**src/rtl/fetch_unit.sv**
```systemverilog
// Instruction-fetch stage: program counter, instruction register for decode,
// branch redirect with a single bubble, and a sticky fault for bad fetch addresses.
module fetch_unit #(
  parameter logic [31:0] RESET_PC  = 32'h0000_0000,
  parameter int unsigned MEM_WORDS = 101
) (
  input  logic        clk,
  input  logic        reset,
  output logic [31:0] imem_addr,
  input  logic [31:0] imem_rd,
  input  logic        stall,
  input  logic        branch_taken,
  input  logic [31:0] branch_target,
  output logic [31:0] instr,
  output logic [31:0] instr_pc,
  output logic [31:0] instr_pc8,
  output logic        instr_valid,
  output logic        fault,
  output logic [31:0] fetch_count
);

  // state  | meaning
  // BOOT   | out of reset, PC = RESET_PC, first fetch on next edge
  // RUN    | normal fetch, honours branch redirect and stall
  // FAULT  | bad fetch address seen, frozen until reset
  typedef enum logic [1:0] {
    ST_BOOT  = 2'd0,
    ST_RUN   = 2'd1,
    ST_FAULT = 2'd2
  } state_t;

  // One extra bit so MEM_WORDS = 2^30 still compares correctly.
  localparam logic [30:0] MEM_LIMIT = 31'(MEM_WORDS);

  state_t      state_q, state_d;
  logic [31:0] pc_q, pc_d;
  logic [31:0] instr_q, instr_d;
  logic [31:0] instr_pc_q, instr_pc_d;
  logic        instr_valid_q, instr_valid_d;
  logic        fault_q, fault_d;
  logic [31:0] fetch_count_q, fetch_count_d;

  logic        pc_in_range;
  logic        target_ok;

  assign pc_in_range = ({1'b0, pc_q[31:2]} < MEM_LIMIT);
  assign target_ok   = (branch_target[1:0] == 2'b00) &&
                       ({1'b0, branch_target[31:2]} < MEM_LIMIT);

  always_comb begin
    state_d       = state_q;
    pc_d          = pc_q;
    instr_d       = instr_q;
    instr_pc_d    = instr_pc_q;
    instr_valid_d = instr_valid_q;
    fault_d       = fault_q;
    fetch_count_d = fetch_count_q;

    case (state_q)
      ST_BOOT: begin
        if (pc_in_range) begin
          instr_d       = imem_rd;
          instr_pc_d    = pc_q;
          instr_valid_d = 1'b1;
          pc_d          = pc_q + 32'd4;
          fetch_count_d = fetch_count_q + 32'd1;
          state_d       = ST_RUN;
        end else begin
          instr_valid_d = 1'b0;
          fault_d       = 1'b1;
          state_d       = ST_FAULT;
        end
      end

      ST_RUN: begin
        if (branch_taken) begin
          // PC takes the target either way so a fault leaves the offending address visible.
          pc_d          = branch_target;
          instr_valid_d = 1'b0;
          if (!target_ok) begin
            fault_d = 1'b1;
            state_d = ST_FAULT;
          end
        end else if (stall) begin
          state_d = ST_RUN;
        end else if (!pc_in_range) begin
          instr_valid_d = 1'b0;
          fault_d       = 1'b1;
          state_d       = ST_FAULT;
        end else begin
          instr_d       = imem_rd;
          instr_pc_d    = pc_q;
          instr_valid_d = 1'b1;
          pc_d          = pc_q + 32'd4;
          fetch_count_d = fetch_count_q + 32'd1;
        end
      end

      ST_FAULT: begin
        instr_valid_d = 1'b0;
        fault_d       = 1'b1;
      end

      default: begin
        instr_valid_d = 1'b0;
        fault_d       = 1'b1;
        state_d       = ST_FAULT;
      end
    endcase
  end

  always_ff @(posedge clk or negedge reset) begin
    if (!reset) begin
      state_q       <= ST_BOOT;
      pc_q          <= RESET_PC;
      instr_q       <= 32'd0;
      instr_pc_q    <= 32'd0;
      instr_valid_q <= 1'b0;
      fault_q       <= 1'b0;
      fetch_count_q <= 32'd0;
    end else begin
      state_q       <= state_d;
      pc_q          <= pc_d;
      instr_q       <= instr_d;
      instr_pc_q    <= instr_pc_d;
      instr_valid_q <= instr_valid_d;
      fault_q       <= fault_d;
      fetch_count_q <= fetch_count_d;
    end
  end

  assign imem_addr   = pc_q;
  assign instr       = instr_q;
  assign instr_pc    = instr_pc_q;
  assign instr_pc8   = instr_pc_q + 32'd8;
  assign instr_valid = instr_valid_q;
  assign fault       = fault_q;
  assign fetch_count = fetch_count_q;

endmodule

```
**config.mk**
```make
export PLATFORM = asap7
export DESIGN_NAME = fetch_unit
export DESIGN_NICKNAME = d
export VERILOG_FILES = /design/src/rtl/fetch_unit.sv
export SDC_FILE = /design/constraint.sdc
export NUM_CORES = 1
export LEC_CHECK = 0
export ABC_AREA = 1
export BUFFER_PORTS_ARGS = -buffer_cell BUFx2_ASAP7_75t_R
export CAP_MARGIN = 10
export CORE_UTILIZATION = 50
export CORNER = TC
export DETAILED_ROUTE_END_ITERATION = 8
export PLACE_DENSITY = 0.75
export SKIP_CTS_REPAIR_TIMING = 1
export SLEW_MARGIN = 25
export SYNTH_ARGS = -nofsm -noshare
export SYNTH_HDL_FRONTEND = slang
export SYNTH_SLANG_ARGS = --single-unit
export TNS_END_PERCENT = 1
```
**constraint.sdc**
```tcl
# times in ps, capacitances in fF
create_clock -name clk -period 385 [get_ports clk]
set_clock_uncertainty 10 [all_clocks]
set_input_delay 57.75 -clock clk [delete_from_list [all_inputs] [get_ports clk]]
set_output_delay 57.75 -clock clk [all_outputs]
set_load 3 [all_outputs]
```
**Word level (Yosys, flattened, before mapping)**

Cells that the tools add are included.

- Register bits: 132
- Bits in latches: 0
- Memory bits (writable): 0
- ROM bits: 0
- Input port bits: 68
- Output and inout port bits: 162
- Word-level logic and storage cells: 59
- Memories: 0

- $add $sub $neg: 3
- Multiply operators: 0
- Div/mod/pow operators: 0
- $lt $le $gt $ge: 2
- Equality and inequality tests: 7
- Shift operators: 0
- Muxes and demuxes: 31
- Bitwise logic cells: 1
- Reduce and logical (&&, ||, !) cells: 8

Operator list:

| operator | number |
|---|---|
| $mux W32 | 12 |
| $pmux W32 S2 | 4 |
| $lt A30 B7 Y1 const B | 2 |
| $add A32 B1 Y32 const B | 1 |
| $add A32 B3 Y32 const B | 1 |
| $add A32 B4 Y32 const B | 1 |
| $mux W2 | 5 |
| $mux W1 | 7 |
| $ne A3 B3 Y1 const B | 2 |
| $pmux W2 S3 | 1 |
| $reduce_and A3 Y1 | 2 |
| $logic_not A2 Y1 | 2 |
| $ne A2 B2 Y1 const B | 2 |
| $ne A4 B4 Y1 const B | 1 |
| $pmux W1 S2 | 2 |
| $reduce_and A2 Y1 | 2 |
| $eq A2 B1 Y1 const B | 1 |
| $eq A2 B2 Y1 const B | 1 |
| $reduce_bool A2 Y1 | 1 |
| $logic_and A1 B1 Y1 | 1 |
| $not A1 Y1 | 1 |

**Longest topological paths before layout**

Gate-level depths: netlist (run 1).

- Word-level depth: 5
- Mapped depth: 10
- Depth with buffers taken out: 9

**Least setup slack after synthesis (run 1)**

No wires, ideal clock.

- Path kind: register -> output
- Start point: register instr_pc_q[3], in the netlist instr_pc[3]
- End point: output port instr_pc8[23]
- Data arrival time: 284.5 ps
- Data required time: 317.2 ps
- Slack: 32.7 ps
- Cell stages (with the launch flop): 9
- Buffers on the path: 0
- Cells stage by stage: DFFASRHQNx1 > NOR2x1 > AND2x4 > NAND2x2 > NOR2x2 > AND2x4 > NAND2x2 > NOR2x2 > XOR2x2

- Longest elaborated chain between the ends: 1

RTL lines:

| what | line | source |
|---|---|---|
| start, declared | 38 | `logic [31:0] instr_pc_q, instr_pc_d;` |
| start signal, assigned | 125 | `instr_pc_q <= instr_pc_d;` |
| $add A32 B4 Y32 | 135 | `assign instr_pc8 = instr_pc_q + 32'd8;` |
| end, declared | 16 | `output logic [31:0] instr_pc8,` |

Every way passes these cells.

**Worst setup path in the final report (run 1)**

- Start point: register instr_pc_q[4], in the netlist instr_pc[4]
- End point: output port instr_pc8[23]

Same word-level chain as after synthesis.

==> impl_metrics.csv, run 1 <==
group,metric,value,unit
place,place_hpwl,2020,µm
cts,cts_tree,"done",
critical_path,r2r.worst_path.cells,8,
flow_run,maxCapViolCount,0,
timing,finalHoldViolations,0,
die,die_y,17.45,µm
power_and_ir_drop,irDropWorstVdd,2.181,mV
critical_path,crit_buf_inv,1,
critical_path,cp-start-kind,"flop",
logic_synthesis,synth_area_leaders,"DFFASRHQNx1 (42%), OAI21x1 (16%), XOR2x2 (7.3%)",
global_routing,grt_pass1_vias,8363,
cts,clk_pin_slew,16,ps
timing,worstMarginPinSlew,157.1,ps
global_routing,grt_overflow,0,
min_path,min_from,"imem_rd[1]",
die,die_width,17.45,µm
routing,drt-m2-wl,916,µm
die,dieArea,304.4,µm²
cts,cts.sinks,132,
critical_path,crit_required,317,ps
critical_path,regToRegSetupSlack,45,ps
final_layout,fin_nets,1396,
timing,max_freq,2296,MHz
logic_synthesis,ys_types,34,
logic_synthesis,netlist_area,119.3,µm²
logic_synthesis,syn_area_per_cell,0.1376,µm²
critical_path,r2r-start,"imem_addr[5]",
logic_synthesis,netlist_instances,867,
cts,clock_latency,84,ps
critical_path,endpoint,"instr_pc8[23]",
power_and_ir_drop,p_total,690.2,µW
final_layout,layout_commonest_cell,"BUFx2",
logic_synthesis,synth_xor_area_frac,0.07540,
critical_path,crit_arrival,368,ps
critical_path,critPathCaptureType,"output pin",
power_and_ir_drop,p_leak,140.1,nW
routing,drtPass1Iterations,4,
global_routing,grt_start_max_net_pins,54,
final_layout,layout-drive-gt1-share,0.3796,
critical_path,r2r_end,"instr_pc[17]",
logic_synthesis,synthAdderAreaFrac,0,
critical_path,path_delay_family,"simple AND/OR/NAND/NOR gates",
critical_path,path_cells,"NOR2x1 -> AND2x4 -> NAND2x2 -> NOR2x2 -> AND2x4 -> NAND2x2 -> NOR2x2 -> XOR2x2 -> BUFx6f",
timing,maxSlewViolCount,0,
critical_path,crit_start,"instr_pc[4]",
final_layout,diodes,0,
logic_synthesis,synth-simple-area-share,0.2038,
min_path,hold_path_class,"in2reg",
die,core,232.7,µm²
cts,cts_made_buffers,17,
die,start_util,0.5127,
logic_synthesis,synth_comb_area_leader,"simple AND/OR/NAND/NOR gates",
timing,fin_crit,435.5,ps
global_routing,grt_use_total,0.1034,
place,pre_cts_ws,19.64,ps
routing,vias,9204,
global_routing,grt_pass1_wl,4125,µm
logic_synthesis,ys_ff_latch,132,
logic_synthesis,synth_compound_area_frac,0.1952,
critical_path,cpMaxStageDelayCell,"DFFASRHQNx1",
status,violations,"negative setup slack",
cts,htree_levels,4,
timing,grt_setup_unrepaired,"yes",
routing,m3_length,1317,µm
place,routabilityCongestion,0.5730,
routing,wl_per_cell,1.838,µm
final_layout,final_cell_mix,"BUFx2 (310), INVx1 (172), OAI21x1 (159)",
logic_synthesis,yosysTopAreaCellShare,0.4194,
timing,setup_viol,23,
timing,slew_headroom,0.5090,
power_and_ir_drop,powerDensity,4416,nW/µm²
timing,finalCritPeriodShare,1.131,
cts,cts_root_buf,"BUFx4",
routing,drtIter0Drc,174,
logic_synthesis,yosysWarnings,1,
die,row_count,56,
timing,timing.final.ws_setup,-50.53,ps
critical_path,crit_fanout,5,
logic_synthesis,synth_area_leader_cell,"DFFASRHQNx1",
place,place.port_buffers,229,
routing,routed_wirelength,2671,µm
die,pin_count,230,
critical_path,cp.depth,9,
critical_path,slowest_delay,67,ps
final_layout,syn2layout_area_growth,30.98,%
routing,ant_nets,0,
routing,wl_m4,345,µm
cts,cts.path.max_buffers,2,
logic_synthesis,seq_area_frac_synth,0.4194,
routing,drc,0,
critical_path,worst-setup-path-type,"reg2out",
routing,via_per_inst,6.334,
status,status,"finished with violations",
[where the power goes]
group	internal [mW]	switching, mW
logic	0.0246	0.0334
registers	0.227	0.0000928
clock network	0.223	0.183
[worst min path at each step]
stage                  endpoint  cells past startpoint
floorplan                 fault                      0
global placement    instr_pc[1]                      1
detailed placement  instr_pc[1]                      1
CTS                   instr[20]                      3
global route          instr[30]                      4
finish                 instr[1]                      4
[flip-flops by register name, indices dropped and copies added (netlist names)]
name and count:
fault 1, fetch_count 32, imem_addr 32, instr 32, instr_pc 32, instr_valid 1
state_q 2
[final cells by class]
cell class / count / area (µm²)
fill: 1211 / 76.43
multi-input combinational: 509 / 56.67
sequential: 132 / 50.04
timing repair buffer: 349 / 26.68
inverter: 187 / 8.427
tie: 132 / 5.774
clock buffer: 20 / 3.849
tap: 112 / 3.266
clock inverter: 12 / 1.560
[per-stage QoR]
step / util / instance area, µm² / TNS (ps) / instances / hold slack (ps)
final: 0.6716 / 156.3 / -681.5 / 1453 / 2.397
after CTS: 0.6377 / 148.4 / -990.5 / 1353 / -22.24
after floorplan: - / 125.0 / 0 / 998 / 26.59
after global routing: 0.6716 / 156.3 / -1013 / 1453 / 0.3451
after global placement: 0.6145 / 143.0 / 0 / 1321 / 45.80
after detailed placement: 0.6145 / 143.0 / 0 / 1321 / 45.89
[cells in the mapped netlist (all sizes together)]
| master | number |
|---|---|
| AND2 | 36 |
| AND3 | 49 |
| AND4 | 18 |
| AND5 | 2 |
| AO21 | 27 |
| AOI21 | 15 |
| AOI211 | 1 |
| BUF | 38 |
| DFFASRHQN | 132 |
| INV | 187 |
| NAND2 | 49 |
| NAND3 | 6 |
| NOR2 | 65 |
| NOR3 | 5 |
| OA21 | 3 |
| OAI21 | 159 |
| OAI22 | 1 |
| OR3 | 7 |
| OR4 | 10 |
| TIEHI | 1 |
| XNOR2 | 1 |
| XOR2 | 55 |
[worst register-to-register path, delay by kind of cell, from the launching register on]
family,cells,stage delay [ps]
simple gates,7,183
flops,1,81
buf+inv,1,45
[kinds of logic (layout without fill, tap and decap cells)]
kind of cell	Yosys count	after routing
xor+xnor	56	56
flops	132	132
compound gates	206	206
simple gates	247	247
buf+inv	225	568
other cells	1	132
[per-layer routing]
layer | global-route usage | vias up | share of wire
M1 | - | 3508 | -
M2 | 0.2360 | 4970 | 0.34
M4 | 0.04769 | 135 | 0.13
M3 | 0.1981 | 591 | 0.49
M6 | 0 | 0 | 0
M7 | 0 | - | 0
M5 | 0.02835 | 0 | 0.034
(Power assumes the default switching activity.)
==> run 2, diff against run 1 <==
Settings changed: CTS_BUF_LIST set to BUFx16f_ASAP7_75t_R.
==> impl_metrics.csv, run 2 (same netlist as run 1, synthesis figures left out) <==
group,metric,value,unit
routing,drtIter0Drc,161,
die,pin_count,230,
critical_path,r2r.worst_path.cells,8,
min_path,min_from,"imem_rd[13]",
routing,drc,0,
cts,cts_root_buf,"BUFx16f",
routing,m3_length,1213,µm
die,core,232.7,µm²
critical_path,r2r_end,"instr_pc[17]",
critical_path,crit_arrival,340,ps
final_layout,layout_commonest_cell,"BUFx2",
status,status,"finished with violations",
cts,cts_tree,"done",
power_and_ir_drop,irDropWorstVdd,4.286,mV
cts,cts.path.max_buffers,2,
global_routing,grt_overflow,0,
flow_run,maxCapViolCount,0,
timing,grt_setup_unrepaired,"yes",
routing,routed_wirelength,2561,µm
routing,wl_m4,327,µm
timing,worstMarginPinSlew,159.6,ps
routing,drtPass1Iterations,3,
final_layout,fin_nets,1306,
critical_path,crit_required,317,ps
routing,via_per_inst,6.415,
min_path,hold_path_class,"in2reg",
die,die_y,17.45,µm
routing,wl_per_cell,1.879,µm
cts,cts_made_buffers,17,
critical_path,slowest_delay,65,ps
die,row_count,56,
critical_path,path_cells,"NOR2x1 -> AND2x4 -> NAND2x2 -> NOR2x2 -> AND2x4 -> NAND2x2 -> NOR2x2 -> XOR2x2 -> BUFx6f",
final_layout,layout-drive-gt1-share,0.3341,
critical_path,path_delay_family,"simple AND/OR/NAND/NOR gates",
final_layout,fillers,1283,
routing,vias,8744,
power_and_ir_drop,powerDensity,5258,nW/µm²
critical_path,r2r-start,"imem_addr[5]",
cts,htree_levels,4,
power_and_ir_drop,p_leak,136.2,nW
timing,tns,-191.9,ps
final_layout,multiInputGateArea,56.67,µm²
timing,finalHoldViolations,0,
final_layout,syn2layout_area_growth,26.76,%
final_layout,final_cell_mix,"BUFx2 (223), INVx1 (173), OAI21x1 (159)",
timing,max_freq,2452,MHz
critical_path,crit_fanout,5,
cts,cts.sinks,132,
critical_path,critPathCaptureType,"output pin",
final_layout,ff_latch_area,50.04,µm²
timing,finalCritPeriodShare,1.059,
die,die_width,17.45,µm
place,place_hpwl,2020,µm
critical_path,cpMaxStageDelayCell,"DFFASRHQNx1",
final_layout,diodes,0,
timing,maxSlewViolCount,0,
die,dieArea,304.4,µm²
critical_path,crit_buf_inv,1,
global_routing,grt_pass1_vias,8313,
critical_path,cp-start-kind,"flop",
routing,drt-m2-wl,931,µm
critical_path,regToRegSetupSlack,39,ps
status,violations,"negative setup slack",
critical_path,worst-setup-path-type,"reg2out",
die,start_util,0.5127,
global_routing,grt_start_max_net_pins,54,
timing,timing.final.ws_setup,-22.86,ps
global_routing,grt_pass1_wl,4123,µm
min_path,worstHoldEndpoint,"instr[13]",
cts,clock_latency,63,ps
place,place.port_buffers,229,
global_routing,grt_use_total,0.1035,
final_layout,final_util,0.6499,
timing,fin_crit,407.9,ps
timing,setup_viol,14,
routing,ant_nets,0,
min_path,min_path_cells,3,
cts,clk_pin_slew,13,ps
place,routabilityCongestion,0.5730,
timing,slew_headroom,0.5013,
run 2: cell count changes in the layout (fill, tap and decap cells not counted), sizes merged:
cell  previous run  this run
INV            197       200
BUF            369       276
run 2: worst max path at each step:
stage	start	endpoint	slack, ps	cells after the start
finish	instr_pc[4]	instr_pc8[23]	-23	9
global placement	instr_pc[3]	instr_pc8[23]	25	9
global route	instr_pc[4]	instr_pc8[23]	-37	9
floorplan	instr_pc[3]	instr_pc8[23]	33	8
detailed placement	instr_pc[3]	instr_pc8[23]	20	9
CTS	instr_pc[3]	instr_pc8[23]	-45	9
run 2: through the flow:
step / hold slack (ps) / instance area [µm²] / power [mW] / std cells / setup WS [ps]
finish: 3.723 / 151.2 / 0.7952 / 1363 / -22.86
floorplan: 26.59 / 125.0 / 0.2501 / 998 / 32.73
global placement: 45.80 / 143.0 / 0.2737 / 1321 / 25.40
detailed placement: 45.89 / 143.0 / 0.2740 / 1321 / 19.64
global route: 0.002963 / 151.2 / 0.8154 / 1363 / -36.96
CTS: 2.878 / 150.2 / 0.7989 / 1353 / -44.79
run 2: worst reg2reg max path, stage by stage (launching register included):
cell         delay (ps)
DFFASRHQNx1          81
NAND2x1              35
AND2x4               25
NOR2x2               19
NAND3x2              26
NOR2x2               16
NAND2x2              24
BUFx6f               43
AND2x2               41
run 2: final cells by class:
cell class	count	area share
tie	132	0.03818
multi-input combinational	509	0.3747
clock inverter	15	0.01138
tap	112	0.02159
sequential	132	0.3309
inverter	187	0.05572
timing repair buffer	259	0.1315
clock buffer	17	0.03606
run 2: report_power, final:
part | total [mW] | leakage [nW] | switching [mW] | internal, mW
logic | 0.0422 | 107 | 0.0291 | 0.0130
registers | 0.228 | 19.1 | 0.0000934 | 0.228
clock network | 0.525 | 10.2 | 0.206 | 0.320
total | 0.795 | 136 | 0.235 | 0.560
run 2: layer usage:
metal / track usage / share of wire / vias to the layer above
M5: 0.02768 / 0.034 / 0
M3: 0.1979 / 0.47 / 577
M6: 0 / 0 / 0
M4: 0.04692 / 0.13 / 115
M1: - / - / 3328
M2: 0.2382 / 0.36 / 4724
M7: 0 / 0 / -
==> run 3, diff against run 2 <==
Settings changed: HOLD_SLACK_MARGIN set to 5.0.
==> impl_metrics.csv, run 3 (same netlist as run 1, synthesis figures left out) <==
group,metric,value,unit
routing,maxUsedRoutingLayer,"M5",
global_routing,grt_pass1_vias,8313,
timing,max_freq,2449,MHz
cts,cts_made_buffers,17,
die,dieArea,304.4,µm²
place,routabilityCongestion,0.5730,
die,row_count,56,
min_path,min_from,"imem_rd[7]",
routing,wl_per_cell,1.866,µm
routing,vias,8847,
final_layout,fillers,1260,
global_routing,grt_overflow,0,
die,start_util,0.5127,
routing,drtIter0Drc,169,
critical_path,crit_arrival,341,ps
routing,via_per_inst,6.369,
power_and_ir_drop,p_leak,138.0,nW
critical_path,crit_required,317,ps
cts,cts_tree,"done",
timing,timing.final.ws_setup,-23.33,ps
timing,maxSlewViolCount,0,
timing,fin_crit,408.3,ps
timing,timing.hold.ws,6.962,ps
global_routing,grt_start_max_net_pins,54,
global_routing,grt_pass1_wl,4123,µm
die,core,232.7,µm²
routing,wl_m4,339,µm
final_layout,layout_commonest_cell,"BUFx2",
critical_path,slowest_delay,65,ps
cts,clk_pin_slew,12,ps
routing,drtPass1Iterations,3,
final_layout,fin_nets,1332,
cts,cts.sinks,132,
cts,clock_latency,63,ps
timing,grt_setup_unrepaired,"yes",
routing,m3_length,1238,µm
critical_path,path_cells,"NOR2x1 -> AND2x4 -> NAND2x2 -> NOR2x2 -> AND2x4 -> NAND2x2 -> NOR2x2 -> XOR2x2 -> BUFx6f",
routing,drt-m2-wl,923,µm
routing,ant_nets,0,
critical_path,cpMaxStageDelayCell,"DFFASRHQNx1",
routing,drc,0,
final_layout,postLayoutCellArea,153.1,µm²
cts,cts_root_buf,"BUFx16f",
die,pin_count,230,
critical_path,cp-start-kind,"flop",
power_and_ir_drop,powerDensity,5228,nW/µm²
min_path,hold_path_class,"in2reg",
critical_path,crit_fanout,5,
routing,routed_wirelength,2592,µm
die,die_y,17.45,µm
place,place_area,143.0,µm²
final_layout,diodes,0,
timing,finalHoldViolations,0,
flow_run,maxCapViolCount,0,
critical_path,r2r-start,"imem_addr[5]",
final_layout,final_cell_mix,"BUFx2 (249), INVx1 (173), OAI21x1 (159)",
cts,htree_levels,4,
power_and_ir_drop,irDropWorstVdd,4.288,mV
status,status,"finished with violations",
status,violations,"negative setup slack",
timing,worstMarginPinSlew,151.1,ps
final_layout,syn2layout_area_growth,28.35,%
critical_path,critPathCaptureType,"output pin",
critical_path,crit_start,"instr_pc[4]",
die,die_width,17.45,µm
timing,slew_headroom,0.5278,
critical_path,worst-setup-path-type,"reg2out",
timing,setup_viol,14,
final_layout,layout-drive-gt1-share,0.3477,
cts,cts.path.max_buffers,2,
global_routing,grt_use_total,0.1035,
timing,finalCritPeriodShare,1.061,
place,place.port_buffers,229,
place,place_hpwl,2020,µm
[run 3: cell types whose count changed in the layout (fill, tap and decap cells not counted)]
cell,before,now
BUFx2,223,249
[run 3: worst paths after layout]
path / slack (ps) / end / depth (start not counted)
worst min-delay path: 7 / instr[7] / 3
worst max-delay path: -23 / instr_pc8[23] / 9
worst max register to register: 39 / instr_pc[17] / 8
min in group asynchronous: 18 / instr[16] / 2
worst min register to register: 47 / instr_pc[1] / 1
max in group asynchronous: 223 / instr_pc[30] / 3
[run 3: per-layer routing]
metal / GRT usage / vias up
M1: - / 3380
M7: 0 / -
M4: 0.04692 / 119
M6: 0 / 0
M5: 0.02768 / 0
M3: 0.1979 / 590
M2: 0.2382 / 4758
[run 3: cell type report]
type                    count  area (µm²)  share of cell area
clock buffers              17       5.453             0.03561
repair buffers            285       21.78              0.1422
clock inverters            15       1.720             0.01123
tie cells                 132       5.774             0.03770
inverters                 187       8.427             0.05503
multi-input cells         509       56.67              0.3701
flip-flops and latches    132       50.04              0.3268
well taps                 112       3.266             0.02133
[run 3: per-stage QoR]
step                cells  worst slack, ps  power, mW    util  TNS (ps)
global placement     1321            25.40     0.2737  0.6145         0
detailed placement   1321            19.64     0.2740  0.6145         0
floorplan             998            32.73     0.2501       -         0
CTS                  1353           -44.79     0.7989  0.6453    -498.3
global route         1389           -36.97     0.8200  0.6581    -409.6
finish               1389           -23.33     0.8006  0.6581    -194.0
[run 3: power breakdown]
part / switching [mW] / internal, mW / leakage (nW)
Combinational: 0.0303 / 0.0163 / 109
Clock: 0.207 / 0.320 / 10.2
Sequential: 0.0000934 / 0.228 / 19.1
Total: 0.237 / 0.564 / 138
[run 3: worst max-delay path, delay by kind of cell, from the launching register on]
kind,cells,cell delay (ps)
DFF,1,65
xor gates and xnor gates,1,40
buffers and inverters,1,17
and+or+nand+nor,7,157
